$ cat config.mk
export PLATFORM = ihp-sg13g2
export DESIGN_NAME = button_debounce_rx
export DESIGN_NICKNAME = d
export VERILOG_FILES = /design/src/rtl/button_debounce_rx.sv
export SDC_FILE = /design/constraint.sdc
export NUM_CORES = 1
export LEC_CHECK = 0
export BUFFER_PORTS_ARGS = -buffer_cell sg13g2_buf_2
export CORE_ASPECT_RATIO = 1.4
export CORE_MARGIN = 22
export CORE_UTILIZATION = 54
export CTS_CLUSTER_DIAMETER = 50
export DETAILED_ROUTE_END_ITERATION = 8
export PLACE_DENSITY = 0.78
export SKIP_LAST_GASP = 1
export SLEW_MARGIN = 0
export SYNTH_ARGS = -nofsm -noshare
export SYNTH_HDL_FRONTEND = slang
export SYNTH_SLANG_ARGS = --single-unit
$ cat constraint.sdc
create_clock -name clk -period 1.48 [get_ports clk]
set_clock_uncertainty 0.15 [all_clocks]
set_input_delay 0.222 -clock clk [delete_from_list [all_inputs] [get_ports clk]]
set_output_delay 0.222 -clock clk [all_outputs]
set_load 0.02 [all_outputs]
$ cat src/rtl/button_debounce_rx.sv
// Multi-pin button debouncer: synchronizer, per-pin debounce FSM, edge pulses,
// and an event queue that reports (pin, direction) with a sticky loss flag.
module button_debounce_rx #(
    parameter int unsigned  WIDTH       = 4,
    parameter int unsigned  SYNC_STAGES = 2,
    parameter int unsigned  LOG2DELAY   = 16,
    parameter int unsigned  FIFO_DEPTH  = 4,
    localparam int unsigned IDX_W       = (WIDTH > 1) ? $clog2(WIDTH) : 1
) (
    input  logic             clk,
    input  logic             rst_n,
    input  logic [WIDTH-1:0] pin_in,
    output logic [WIDTH-1:0] level,
    output logic [WIDTH-1:0] rise,
    output logic [WIDTH-1:0] fall,
    output logic             evt_valid,
    input  logic             evt_ready,
    output logic [IDX_W-1:0] evt_idx,
    output logic             evt_dir,
    output logic             ovf,
    input  logic             ovf_clr
);
    localparam int unsigned          PTR_W    = (FIFO_DEPTH > 1) ? $clog2(FIFO_DEPTH) : 1;
    localparam int unsigned          CNT_W    = $clog2(FIFO_DEPTH + 1);
    localparam logic [LOG2DELAY-1:0] WIN_LAST = '1;

    localparam logic [1:0] STABLE_LO = 2'd0;
    localparam logic [1:0] WAIT_HI   = 2'd1;
    localparam logic [1:0] STABLE_HI = 2'd2;
    localparam logic [1:0] WAIT_LO   = 2'd3;

    // Synchronizer chain; only the last stage is used downstream
    logic [WIDTH-1:0] sync_q [SYNC_STAGES];
    logic [WIDTH-1:0] sync;

    always_ff @(posedge clk or negedge rst_n) begin
        if (!rst_n) begin
            for (int unsigned s = 0; s < SYNC_STAGES; s++) sync_q[s] <= '0;
        end else begin
            sync_q[0] <= pin_in;
            for (int unsigned s = 1; s < SYNC_STAGES; s++) sync_q[s] <= sync_q[s-1];
        end
    end

    assign sync = sync_q[SYNC_STAGES-1];

    logic [WIDTH-1:0] level_d;

    for (genvar i = 0; i < WIDTH; i++) begin : g_pin
        logic [1:0]           state_q, state_d;
        logic [LOG2DELAY-1:0] cnt_q, cnt_d;

        always_ff @(posedge clk or negedge rst_n) begin
            if (!rst_n) begin
                state_q <= STABLE_LO;
                cnt_q   <= '0;
            end else begin
                state_q <= state_d;
                cnt_q   <= cnt_d;
            end
        end

        // Window counter runs only while the new value holds; any revert restarts
        always_comb begin
            state_d = state_q;
            cnt_d   = '0;
            case (state_q)
                STABLE_LO: if (sync[i]) state_d = WAIT_HI;
                WAIT_HI: begin
                    if (!sync[i])              state_d = STABLE_LO;
                    else if (cnt_q == WIN_LAST) state_d = STABLE_HI;
                    else                        cnt_d   = cnt_q + 1'b1;
                end
                STABLE_HI: if (!sync[i]) state_d = WAIT_LO;
                WAIT_LO: begin
                    if (sync[i])               state_d = STABLE_HI;
                    else if (cnt_q == WIN_LAST) state_d = STABLE_LO;
                    else                        cnt_d   = cnt_q + 1'b1;
                end
                default: state_d = STABLE_LO;
            endcase
        end

        assign level_d[i] = (state_d == STABLE_HI) || (state_d == WAIT_LO);
    end

    always_ff @(posedge clk or negedge rst_n) begin
        if (!rst_n) begin
            level <= '0;
            rise  <= '0;
            fall  <= '0;
        end else begin
            level <= level_d;
            rise  <= level_d & ~level;
            fall  <= ~level_d & level;
        end
    end

    logic [WIDTH-1:0] chg_c, pend_q, pend_d, pdir_q, pdir_d;
    logic             sel_vld_c, sel_dir_c, push_c, pop_c, full_c, loss_c;
    logic [IDX_W-1:0] sel_c;

    assign chg_c = level_d ^ level;

    // Lowest-index pending event wins the single push slot
    always_comb begin
        sel_vld_c = 1'b0;
        sel_dir_c = 1'b0;
        sel_c     = '0;
        for (int i = int'(WIDTH) - 1; i >= 0; i--) begin
            if (pend_q[i]) begin
                sel_vld_c = 1'b1;
                sel_dir_c = pdir_q[i];
                sel_c     = IDX_W'(i);
            end
        end
    end

    logic [IDX_W-1:0] mem_idx [FIFO_DEPTH];
    logic             mem_dir [FIFO_DEPTH];
    logic [PTR_W-1:0] rd_q, wr_q, rd_d, wr_d;
    logic [CNT_W-1:0] count_q, count_d;
    logic [IDX_W-1:0] head_idx_d;
    logic             head_dir_d;

    assign full_c = (count_q == CNT_W'(FIFO_DEPTH));
    assign pop_c  = evt_valid && evt_ready;
    assign push_c = sel_vld_c && (!full_c || pop_c);

    function automatic logic [PTR_W-1:0] ptr_inc(input logic [PTR_W-1:0] p);
        return (p == PTR_W'(FIFO_DEPTH - 1)) ? '0 : p + 1'b1;
    endfunction

    // A fresh change overwrites an unpushed pending event and counts as a loss
    always_comb begin
        pend_d = pend_q;
        pdir_d = pdir_q;
        loss_c = 1'b0;
        for (int unsigned i = 0; i < WIDTH; i++) begin
            if (push_c && (sel_c == IDX_W'(i))) pend_d[i] = 1'b0;
            if (chg_c[i]) begin
                if (pend_q[i] && !(push_c && (sel_c == IDX_W'(i)))) loss_c = 1'b1;
                pend_d[i] = 1'b1;
                pdir_d[i] = level_d[i];
            end
        end
    end

    // Head is precomputed so evt_idx/evt_dir come straight from flops
    always_comb begin
        count_d    = count_q + CNT_W'(push_c) - CNT_W'(pop_c);
        rd_d       = pop_c  ? ptr_inc(rd_q) : rd_q;
        wr_d       = push_c ? ptr_inc(wr_q) : wr_q;
        head_idx_d = '0;
        head_dir_d = 1'b0;
        if (count_d != '0) begin
            if (push_c && (wr_q == rd_d)) begin
                head_idx_d = sel_c;
                head_dir_d = sel_dir_c;
            end else begin
                head_idx_d = mem_idx[rd_d];
                head_dir_d = mem_dir[rd_d];
            end
        end
    end

    always_ff @(posedge clk or negedge rst_n) begin
        if (!rst_n) begin
            pend_q    <= '0;
            pdir_q    <= '0;
            rd_q      <= '0;
            wr_q      <= '0;
            count_q   <= '0;
            evt_valid <= 1'b0;
            evt_idx   <= '0;
            evt_dir   <= 1'b0;
            ovf       <= 1'b0;
            for (int unsigned k = 0; k < FIFO_DEPTH; k++) begin
                mem_idx[k] <= '0;
                mem_dir[k] <= 1'b0;
            end
        end else begin
            pend_q    <= pend_d;
            pdir_q    <= pdir_d;
            rd_q      <= rd_d;
            wr_q      <= wr_d;
            count_q   <= count_d;
            evt_valid <= (count_d != '0);
            evt_idx   <= head_idx_d;
            evt_dir   <= head_dir_d;
            ovf       <= (ovf && !ovf_clr) || loss_c;
            if (push_c) begin
                mem_idx[wr_q] <= sel_c;
                mem_dir[wr_q] <= sel_dir_c;
            end
        end
    end

endmodule

## After elaboration in Yosys (flattened, before gate mapping)

Cells that the tools add are included.

| storage, ports and cells | value |
|---|---|
| bits in registers | 124 |
| bits of input ports | 8 |
| output and inout bits | 17 |
| logic and storage cells | 211 |

| cells by class | value |
|---|---|
| add/subtract/negate cells | 8 |
| $lt $le $gt $ge | 3 |
| equal/unequal tests | 31 |
| mux-type cells | 91 |
| bitwise logic cells | 7 |
| reduce and logical (&&, ||, !) cells | 35 |

Operators with widths:

| cell | count |
|---|---|
| $mux W16 | 12 |
| $pmux W16 S2 | 4 |
| $mux W2 | 36 |
| $add A16 B1 Y16 const B | 4 |
| $eq A16 B16 Y1 const B | 4 |
| $eq A2 B2 Y1 const B | 20 |
| $pmux W2 S4 | 4 |
| $mux W1 | 29 |
| $logic_and A1 B1 Y1 | 13 |
| $eq A2 B1 Y1 const B | 5 |
| $logic_not A2 Y1 | 5 |
| $and A4 B4 Y4 | 2 |
| $bwmux W8 | 1 |
| $not A4 Y4 | 2 |
| $reduce_bool A2 Y1 | 4 |
| $ge A3 B3 Y1 const B | 2 |
| $logic_not A1 Y1 | 6 |
| $logic_or A1 B1 Y1 | 6 |
| $not A2 Y3 | 2 |
| $add A2 B1 Y2 const B | 2 |
| $bmux W2 S2 | 1 |
| $bwmux W4 | 1 |
| $demux W2 S2 | 1 |
| $xor A4 B4 Y4 | 1 |
| other kinds (8) | 8 |

## Longest topological paths before layout

Gate-level depths: netlist (run 1).

| logic depth | value |
|---|---|
| depth in word-level cells | 17 |
| depth in mapped cells | 8 |
| gate-level depth less buffers | 5 |

## Worst setup path after synthesis (run 1)

Ideal clock, no wire load.

| timing | value |
|---|---|
| kind | register to register |
| start point | register evt_valid |
| end point | register mem_idx[7] (netlist bit) |
| library setup time | 0.122 ns |
| arrival time | 1.147 ns |
| path slack | 0.061 ns |
| cell stages (with the launch flop) | 6 |
| period minus slack after synthesis | 1.419 ns |
| cell sequence | dfrbpq_1 -> nand2_1 -> and3_1 -> buf_2 -> nor4_1 -> mux2_1 |

| on the way | value |
|---|---|
| longest elaborated chain between the ends | 3 |

Ends and longest elaborated chain:

| element | line | RTL |
|---|---|---|
| start, declared | 16 | `output logic evt_valid,` |
| start signal, assigned | 188 | `evt_valid <= (count_d != '0);` |
| $logic_and A1 B1 Y1 | 127 | `assign pop_c = evt_valid && evt_ready;` |
| $logic_or A1 B1 Y1 | 128 | `assign push_c = sel_vld_c && (!full_c \|\| pop_c);` |
| $logic_and A1 B1 Y1 | 128 |  |
| end signal, assigned by index | 193 | `mem_idx[wr_q] <= sel_c;` |
| end, declared | 119 | `logic [IDX_W-1:0] mem_idx [FIFO_DEPTH];` |

No other way between the ends.
A chain may end at the register's enable or synchronous reset.

## Worst setup path in the final report (run 1)

| timing | value |
|---|---|
| start point | register g_pin[1].cnt_q[0] |
| end point | register ovf |

| on the way | value |
|---|---|
| longest elaborated chain between the ends | 13 |

Ends and longest elaborated chain:

| element | line | RTL |
|---|---|---|
| start, declared | 51 | `logic [LOG2DELAY-1:0] cnt_q, cnt_d;` |
| start signal, assigned | 59 | `cnt_q <= cnt_d;` |
| $eq A16 B16 Y1 (*) | 71, 77 |  |
| $mux W2, on equally long branches | 77, 71 |  |
| $mux W2, on equally long branches | 76, 70 |  |
| $pmux W2 S4 (*) | 67 | `case (state_q)` |
| $eq A2 B2 Y1 | 84 | `assign level_d[i] = (state_d == STABLE_HI) \|\| (state_d == WAIT_LO);` |
| $logic_or A1 B1 Y1 (*) | 84 |  |
| $xor A4 B4 Y4 (*) | 103 | `assign chg_c = level_d ^ level;` |
| $mux W1 (*) | 141 | `if (chg_c[i]) begin` |
| $mux W1 | 142 | `if (pend_q[i] && !(push_c && (sel_c == IDX_W'(i)))) loss_c = 1'b1;` |
| $mux W1 (*) | 141 |  |
| $mux W1 | 142 |  |
| $mux W1 (*) | 141 |  |
| $logic_or A1 B1 Y1 (*) | 191 | `ovf <= (ovf && !ovf_clr) \|\| loss_c;` |
| end signal, assigned | 191 |  |
| end, declared | 20 | `output logic ovf,` |

Mark *: on every way between the ends. The rest lies on a longest branch, timed or not.

==> results of run 1 <==
-- power groups by stage --
stage                     Combinational (W)  Sequential, W  Clock [W]
after floorplan                    0.000466        0.00472          0
after global placement             0.000653        0.00474          0
after detailed placement           0.000681        0.00474          0
after CTS                          0.000712        0.00471    0.00449
after global routing               0.000798        0.00472    0.00466
final                              0.000737        0.00471    0.00445
-- metal layers --
metal	wire [um]	GRT usage, %	vias up
Metal1	-	-	2142
Metal4	545	0.08433	0
Metal3	6042	9.194	128
Metal2	9861	20.07	1969
Metal5	0	0	-
-- critical path: cells and delay by family, from the launching register on --
kind,cells,cell delay (ps)
and+or+nand+nor,5,970
DFF,1,220
-- metrics by stage --
stage	power [W]	utilization [%]	cells	TNS, ps
after floorplan	0.005190	-	536	0
after global placement	0.005388	57.11	583	0
after detailed placement	0.005423	57.11	583	-43.11
after CTS	0.009911	66.20	648	0
after global routing	0.01019	66.87	654	-108.7
final	0.009899	66.87	654	0
-- state kept, by name, summed over array words and instances (netlist names) --
signal and flops:
mem_dir 4, g_pin.state_q 8, pend_q 4, count_q 3, mem_idx 8, fall 4
rd_q 2, pdir_q 4, wr_q 2, rise 4, evt_dir 1, sync_q 4
evt_idx 2, g_pin.cnt_q 64, ovf 1, evt_valid 1, sync 4
-- cells in the final DEF (no fill, tap or decap), drive strengths merged --
cell type    count
xor2            42
nand3b           2
inv             29
o21ai           19
and2             7
or3              3
dfrbpq         120
nand2b           6
nand2           40
mux2            15
a22oi            7
a21oi           11
nor3            11
or2              3
xnor2           28
nor4             8
nand4           18
and4             7
nand3           28
buf            134
and3             5
a21o             4
nor2b            7
dlygate4sd3      6
a221oi           8
nor2            84
or4              2
-- final timing paths --
path | from | to | cells after the start
worst max-delay path | g_pin[1].cnt_q[0] | ovf | 5
worst min-delay path | sync_q[6] | sync[2] | 0
worst max register to register | g_pin[1].cnt_q[0] | ovf | 5
worst min register to register | sync_q[6] | sync[2] | 0
max in group asynchronous | rst_n | g_pin[2].cnt_q[11] | 4
min in group asynchronous | rst_n | g_pin[3].cnt_q[7] | 2
-- timing repair --
action,4_1_cts,5_1_grt
gates resized for setup,1,12
setup buffers,2,6
hold buffers,6,0
endpoints found under the setup margin,3,21
pin swaps,1,7
endpoints found under the hold margin,7,0
-- layout make-up --
cell class / instances / area, um2 / share of cell area, %
multi-input combinational: 365 / 3879 / 31.72
timing repair buffer: 91 / 807.4 / 6.602
inverter: 21 / 114.3 / 0.9347
sequential: 120 / 5880 / 48.09
clock buffer: 49 / 1504 / 12.30
clock inverter: 8 / 43.55 / 0.3561
-- cells by family after synthesis --
group,after synthesis,share of synthesized area (%)
mux,15,2.707
compound gates,49,5.122
simple gates,231,20.07
xor+xnor,70,10.10
flops,120,58.46
buf+inv,51,3.537
==> results.md, run 1 <==
* Setup CP Type: register to register
* Pre-CTS setup slack at -24.57 ps
* Avg Cell Area, Syn at between 15 and 20 um2
* Hold WC Path Type: register to register
* Antenna Nets Post-Route at 0
* Static Leak at about 470 nW
* TritonCTS Buffers at 49
* Endpoints failing setup at 0
* Yosys warns at 1
* CP cell instances: and4_1 > nand3_1 > or4_1 > nor3_1 > or4_1
* Final WS setup at 27.44 ps
* Final non-filler cell area at 12230 um2
* Initial Util at a little over half
* Inserted Diodes at 0
* Top post-synthesis cells by area: dfrbpq_1 58%, xor2_1 6.1%, nor2_1 6.0%, xnor2_1 4.0%, nand2_1 2.9%
* Slew headroom at about 90%
* Seq/Total Area, Yosys at between 50% and 60%
* Clk Latency, worst-skew pair at 360 ps
* Post-synthesis register bit count at 120
* FMAX at 688.4 MHz
* Max FO, Critical Path at 5
* Status: complete, but fails checks
* Dpl hpwl at approximately 11 mm
* Mapped cell area at ~10000 um2
* Worst Tran Pin Value at 290.4 ps
* Switching power at around 0.0018 W
* Global route total overflow at 0
* Commonest cells post-synth: 120 x dfrbpq_1, 83 x nor2_1, 42 x xor2_1
* Number of port buffers at 24
* Cells after Synth at 536
* RSZ-0062 raised after global routing: true
* Placed cell area at ~10000 um2
* Routed vias at about 4200
* Critical-path top delay cell: or4_1
* CTS max path bufs at 3
* Clock sinks at 120
* Largest net degree at the start of global routing at 17
* Pwr dens at ~800 nW/um2
* Failing checks: fanout limit
* Combinational group share of total power at 7.4%
* Average via count per standard cell at ~6.5
* Final hold vios at 0
* All-Layer GR Usage at under 10%
* Sequential share of power at approximately 48%
* Cell row count at 42
* Post-layout min period at 1453 ps
* CTS H-Tree Depth at 5
* Global-route wire length before repair at about 26 mm
* Worst reg-to-reg setup slack at roughly 27 ps
* Vias in the first global route at 4181
* Synth cell types at 30
* Clk pwr share at 45.0%
* CTS tree: done
* VDD IR max at between 10 and 15 mV
* CP arrival at approximately 1600 ps
* Layout area overhead at 21.62%
* Most Frequent Cell on Critical Path: or4_1
* Initial antenna violation count at 0
* Switch share at between 15 and 20%
* Clock slew at reported path FFs at roughly 20 ps
* Die Y at just over 200 um
* Final #Nets at around 660
* # DRC at 0
* Chip width at 159.3 um
* Fillcell total at just over 800
* Worst Hold Slack at approximately 40 ps
* Drt pass-1 iters at 4
* Routability cong. at 0.5056
* Initial DRC count at 271
* CP startpoint kind: register
* Final period util at ~100%
* Top-area cell type share of the netlist area at approximately three fifths
* Top-count cell post-synth: dfrbpq_1
* CP max stage delay at approximately 280 ps
* Worst EP required at 1580 ps
* Post-synth top area cell: dfrbpq_1
* Die ar. at 32740 um2
* Tap cells at 0
* CP Capture Type: register
* Routed len/inst at 25.15 um
* Clk root buf: buf_8
* Syn Nets at about 540
* Max-fanout violation count at 1
* Area of the core at between 15000 and 20000 um2
* Dominant synthesized flop cell: dfrbpq_1
* Final count of pins violating max slew at 0
* Maximum Capacitance Violations at 0
* Int Power at between 0.008 and 0.009 W
* Routed WL at between 15 and 20 mm
* I/O Pins at 25
* Share of layout cells above drive strength 1 at 15.29%
Note: power is estimated with default switching activity, not from simulation.
==> inputs of run 2 (changes only) <==
Settings changed: CORE_MARGIN 22 to 20, SETUP_SLACK_MARGIN set to 0.2.
==> results.md, run 2 (same netlist as run 1, synthesis figures left out) <==
* Final #Nets at 712 (+8.5%)
* GRT Metal2 Usage at 21.56% (+1.5 points)
* Grt Metal3 use at 10.03% (+0.83 points)
* Setup TNS at 0 ps (unchanged)
* CP max stage delay at 210 ps (-70 ps)
* Most Crowded Layer GR: Metal2
* FF+latch area at 5946 um2 (+1.1%)
* Final WS setup at 75.11 ps (+47.67 ps)
* Critical-path top delay cell: nor4_2
* Die Y at 201.5 um (-1.9%)
* Max FFs per register at 64 (unchanged)
* Most frequent cells in the layout: 86 x buf_1, 83 x dfrbpq_1, 76 x nor2_1
* Cell row count at 42 (unchanged)
* # DRC at 0 (unchanged)
* CP arrival at 1500 ps (-50 ps)
* Clk Latency, worst-skew pair at 360 ps (about the same)
* Max-fanout violation count at 1 (unchanged)
* Worst Tran Pin Value at 270.3 ps (-20.09 ps)
* Total power at 0.009967 W (+0.69%)
* Slew headroom at 89.22% (+0.80 points)
* Die ar. at 31290 um2 (-4.4%)
* Routed vias at 4460 (+5.2%)
* Routed WL at 18.07 mm (+9.8%)
* Vias in the first global route at 4298 (+2.8%)
* Clock sinks at 120 (unchanged)
* Critical path buffer and inverter count at 1 (+1)
* Initial DRC count at 272 (+0.37%)
* Status: complete, but fails checks
* CP cell instances: nand4_1 > nor4_2 > nand4_1 > buf_2 > nor4_2 > or4_1
* Worst EP required at 1570 ps (about the same)
* VDD IR max at 7.350 mV (-32%)
* Metal4 usage at 0% (-0.084 points)
* Final hold vios at 0 (unchanged)
* Final period util at 94.93% (-3.2 points)
* Placed cell count at 585 (+0.34%)
* Largest net degree at the start of global routing at 17 (unchanged)
* CTS H-Tree Depth at 5 (unchanged)
* CP top delay family: simple AND/OR/NAND/NOR gates
* Chip width at 155.3 um (-2.5%)
* Fin cells at 712 (+8.9%)
* Pre-CTS setup slack at 42.07 ps (+66.64 ps)
* Hold Crit Depth at 0 (unchanged)
* Tap cells at 0 (unchanged)
* Failing checks: fanout limit
* CP startpoint kind: register
* RSZ-0062 raised after global routing: true
* Top Registers: g_pin.cnt_q x64, g_pin.state_q x8, mem_idx x8
* Clock slew at reported path FFs at 20 ps (about the same)
* All-Layer GR Usage at 7.514% (+0.54 points)
* Levels on crit path at 6 (+1)
* Endpoints failing setup at 0 (unchanged)
* Dpl hpwl at 10.75 mm (-3.7%)
* TritonCTS Buffers at 49 (unchanged)
* Maximum Capacitance Violations at 0 (unchanged)
* Most common cell after layout, fill and taps aside: buf_1
* Fillcell total at 689 (-15%)
* Antenna Nets Post-Route at 0 (unchanged)
* CTS tree: done
* Area of the core at 18210 um2 (-0.42%)
* R2R depth at 6 (+1)
* Worst Hold Slack at 43.83 ps (+3.592 ps)
* Final count of pins violating max slew at 0 (unchanged)
* Routed len/inst at 25.38 um (+0.89%)
* Clk root buf: buf_8
* Post-layout min period at 1405 ps (-47.67 ps)
* CP Capture Type: register
* Static Leak at 450.0 nW (-5.3%)
* Setup CP Type: register to register
* Layout area overhead at 28.71%
* Clk pwr share at 45.1% (about the same)
* Inserted Diodes at 0 (unchanged)
* Sequential share of power at 47.4% (-0.2 points)
* Drt pass-1 iters at 4 (unchanged)
* Switching power at 0.001812 W (+3.0%)
* CTS max path bufs at 3 (unchanged)
* Pwr dens at 770.1 nW/um2 (-4.9%)
* Share of layout cells above drive strength 1 at 24.58% (+9.3 points)
* Combinational group share of total power at 7.5% (about the same)
* Largest Register: g_pin.cnt_q
* Routability cong. at 0.4844 (-4.2%)
* Initial antenna violation count at 0 (unchanged)
* Max FO, Critical Path at 4 (-1)
* I/O Pins at 25 (unchanged)
* Switch share at 18.18% (+0.40 points)
* Global-route wire length before repair at 27.03 mm (+2.2%)
* Number of port buffers at 24 (unchanged)
* Initial Util at 55.21% (+0.23 points)
* Int Power at 0.008155 W (+0.20%)
* FMAX at 711.8 MHz (+3.4%)
* Hold WC Path Type: register to register
* Global route total overflow at 0 (unchanged)
* Average via count per standard cell at 6.264 (-3.4%)
* Multi-input logic area at 3988 um2 (+2.8%)
## run 2: worst paths after layout
path / start / endpoint / slack [ps]
setup / recovery: g_pin[3].cnt_q[4] / ovf / 80
hold / removal: sync_q[7] / sync[3] / 40
setup reg to reg: g_pin[3].cnt_q[4] / ovf / 80
hold reg to reg: sync_q[7] / sync[3] / 40
max in group asynchronous: rst_n / g_pin[3].cnt_q[10] / 770
min in group asynchronous: rst_n / g_pin[1].cnt_q[7] / 80
## run 2: worst register-to-register path, stage delays in order, from the launching register on
cell	delay, ps
dfrbpq_2	190
nand4_1	200
nor4_2	210
nand4_1	180
buf_2	140
nor4_2	120
or4_1	110
## run 2: repair_timing
item,in CTS,in global routing
setup buffers,33,30
endpoints found under the hold margin,5,0
hold buffers,5,0
resized for setup,27,51
pin swaps,31,33
setup endpoints to repair,44,64
## run 2: area by class of cell
cell class	count	share of cell area, %
multi-input cells	365	30.81
flip-flops and latches	120	45.94
repair buffers	147	10.29
inverters	21	0.8832
clock inverters	8	0.3365
clock buffers	51	11.73
## run 2: per-layer routing
metal   vias up  routed length, um
Metal5        -                  0
Metal4        0                698
Metal3      118               6554
Metal2     2083              10810
Metal1     2259                  -
## run 2: metrics by stage
step,instance area (um2),util (%)
floorplan,10140,-
finish,12940,71.06
detailed placement,10540,57.86
CTS,12500,68.64
global placement,10540,57.86
global route,12940,71.06
## run 2: power by group through the flow
stage | logic (W) | clock network [W] | registers (W)
final | 0.000744 | 0.00450 | 0.00473
after global routing | 0.000815 | 0.00469 | 0.00474
after CTS | 0.000708 | 0.00450 | 0.00472
after detailed placement | 0.000686 | 0 | 0.00475
after global placement | 0.000661 | 0 | 0.00475
after floorplan | 0.000473 | 0 | 0.00473
==> inputs of run 3 (changes only) <==
Clock period 1.48 ns to 1.2 ns, I/O delays scaled along.
==> results.md, run 3 (same netlist as run 1, synthesis figures left out) <==
* Layout area overhead at 43.61%
* Worst Tran Pin Value at 250.5 ps (-19.77 ps)
* Switch share at 19.25% (+1.1 points)
* Number of port buffers at 24 (unchanged)
* Die ar. at 31290 um2 (unchanged)
* Final period util at 125.7% (+31 points)
* CP startpoint kind: register
* VDD IR max at 9.546 mV (+30%)
* Clk Latency, worst-skew pair at 370 ps (about the same)
* Final count of pins violating max slew at 0 (unchanged)
* Switching power at 0.002456 W (+36%)
* Die Y at 201.5 um (unchanged)
* Final WS setup at -308.8 ps (-383.9 ps)
* Drt pass-1 iters at 5 (+1)
* Clk root buf: buf_8
* Average via count per standard cell at 6.846 (+9.3%)
* Dpl hpwl at 12.31 mm (+15%)
* Routability cong. at 0.5003 (+3.3%)
* Worst Hold Slack at -15.98 ps (-59.81 ps)
* Max FO, Critical Path at 3 (-1)
* Routed vias at 5696 (+28%)
* Grt Metal3 use at 12.13% (+2.1 points)
* RSZ-0062 raised after global routing: true
* Metal4 usage at 0.8406% (+0.84 points)
* Initial Util at 55.21% (unchanged)
* Initial DRC count at 560 (+110%)
* Area of the core at 18210 um2 (unchanged)
* Cell row count at 42 (unchanged)
* Hold WC Path Type: primary input to register
* # DRC at 0 (unchanged)
* Global route total overflow at 0 (unchanged)
* Pre-CTS setup slack at -242.2 ps (-284.3 ps)
* Chip width at 155.3 um (unchanged)
* CTS H-Tree Depth at 5 (unchanged)
* CP arrival at 1580 ps (+80 ps)
* CP Capture Type: register
* Top Registers: g_pin.cnt_q x64, g_pin.state_q x8, mem_idx x8
* Tap cells at 0 (unchanged)
* Most Crowded Layer GR: Metal2
* Placed cell count at 682 (+17%)
* Clock sinks at 120 (unchanged)
* Sequential share of power at 45.5% (-1.9 points)
* GRT Metal2 Usage at 27.26% (+5.7 points)
* Setup CP Type: register to register
* TritonCTS Buffers at 49 (unchanged)
* CTS max path bufs at 3 (unchanged)
* Inserted Diodes at 0 (unchanged)
* Largest Register: g_pin.cnt_q
* Clock slew at reported path FFs at 30 ps (about the same)
* Total power at 0.01276 W (+28%)
* Most frequent cells in the layout: 167 x buf_1, 79 x dfrbpq_1, 70 x buf_8
* Clk pwr share at 44.6% (-0.5 points)
* All-Layer GR Usage at 9.526% (+2.0 points)
* Antenna Nets Post-Route at 0 (unchanged)
* Max-fanout violation count at 1 (unchanged)
* Final hold vios at 1 (+1)
* FMAX at 662.8 MHz (-6.9%)
* Share of layout cells above drive strength 1 at 28.97% (+4.4 points)
* Maximum Capacitance Violations at 0 (unchanged)
* Combinational group share of total power at 10.0% (+2.5 points)
* Failing checks: hold timing, fanout limit, setup timing
* Initial antenna violation count at 0 (unchanged)
* Static Leak at 386.9 nW (-14%)
* Vias in the first global route at 5067 (+18%)
* Final Core Density at 79.29% (+8.2 points)
* Routed WL at 25.83 mm (+43%)
* Post-layout min period at 1509 ps (+103.9 ps)
* CTS tree: done
* Most common cell after layout, fill and taps aside: buf_1
* Worst EP required at 1270 ps (-300 ps)
* Fin cells at 832 (+17%)
* I/O Pins at 25 (unchanged)
* Endpoints failing setup at 72 (+72)
* Global-route wire length before repair at 33.54 mm (+24%)
* Slew headroom at 90.01% (+0.79 points)
* Int Power at 0.01030 W (+26%)
* Max FFs per register at 64 (unchanged)
* Cts hold-fix bufs at 5 (unchanged)
* Routed len/inst at 31.05 um (+22%)
* Status: complete, but fails checks
* Final #Nets at 830 (+17%)
* Pwr dens at 883.5 nW/um2 (+15%)
* Largest net degree at the start of global routing at 17 (unchanged)
-- run 3: changes by cell type in the layout (fill, tap and decap cells not counted), sizes merged --
cell / before / now
buf: 193 / 313
-- run 3: final timing paths --
kind / start / to / slack, ps / cells after the start
worst max-delay path: g_pin[3].cnt_q[2] / rise[3] / -310 / 7
worst min-delay path: evt_ready / rd_q[1] / -20 / 4
worst max register to register: g_pin[3].cnt_q[2] / rise[3] / -310 / 7
worst min register to register: sync_q[5] / sync[1] / 30 / 0
max in group asynchronous: rst_n / rise[2] / 220 / 4
min in group asynchronous: rst_n / g_pin[0].cnt_q[1] / 370 / 3
-- run 3: per-stage QoR --
step                      hold WS, ps  TNS (ps)  area (um2)
after floorplan                 33.58    -894.3       10270
after global placement          33.74     -1285       11380
after detailed placement        34.77     -3092       11380
after CTS                      -24.99     -2482       13840
after global routing           -34.14    -14200       14440
final                          -15.98    -10000       14440
-- run 3: layout make-up --
type | count | area (um2)
Clock inverter | 8 | 43.55
Clock buffer | 53 | 1533
Timing Repair Buffer | 265 | 2725
Fill cell | 594 | 3772
Inverter | 21 | 114.3
Multi-Input combinational cell | 365 | 4072
Sequential cell | 120 | 5953
-- run 3: timing repair --
action                                  CTS  global route
gates resized for setup                  78            69
hold endpoints to repair                  6             1
endpoints found under the setup margin  116           126
pin swaps                                43            43
setup buffers                            54            30
-- run 3: power by group through the flow --
stage | sequential, W | combinational [W] | clock (W)
finish | 0.00580 | 0.00127 | 0.00568
CTS | 0.00579 | 0.00113 | 0.00557
detailed placement | 0.00582 | 0.00102 | 0
global route | 0.00582 | 0.00136 | 0.00589
global placement | 0.00581 | 0.000980 | 0
floorplan | 0.00584 | 0.000590 | 0
-- run 3: layer usage --
| metal | wire length, um | share of wire [%] |
|---|---|---|
| Metal2 | 13280 | 51 |
| Metal3 | 8952 | 35 |
| Metal4 | 3599 | 14 |
| Metal5 | 2 | 0.0077 |
-- run 3: critical path, stage by stage (launching register included) --
cell and delay (ps):
dfrbpq_2 190, nand4_1 170, buf_1 120, buf_2 90, buf_8 80, nor4_2 180
nand3_1 240, nor2_1 140
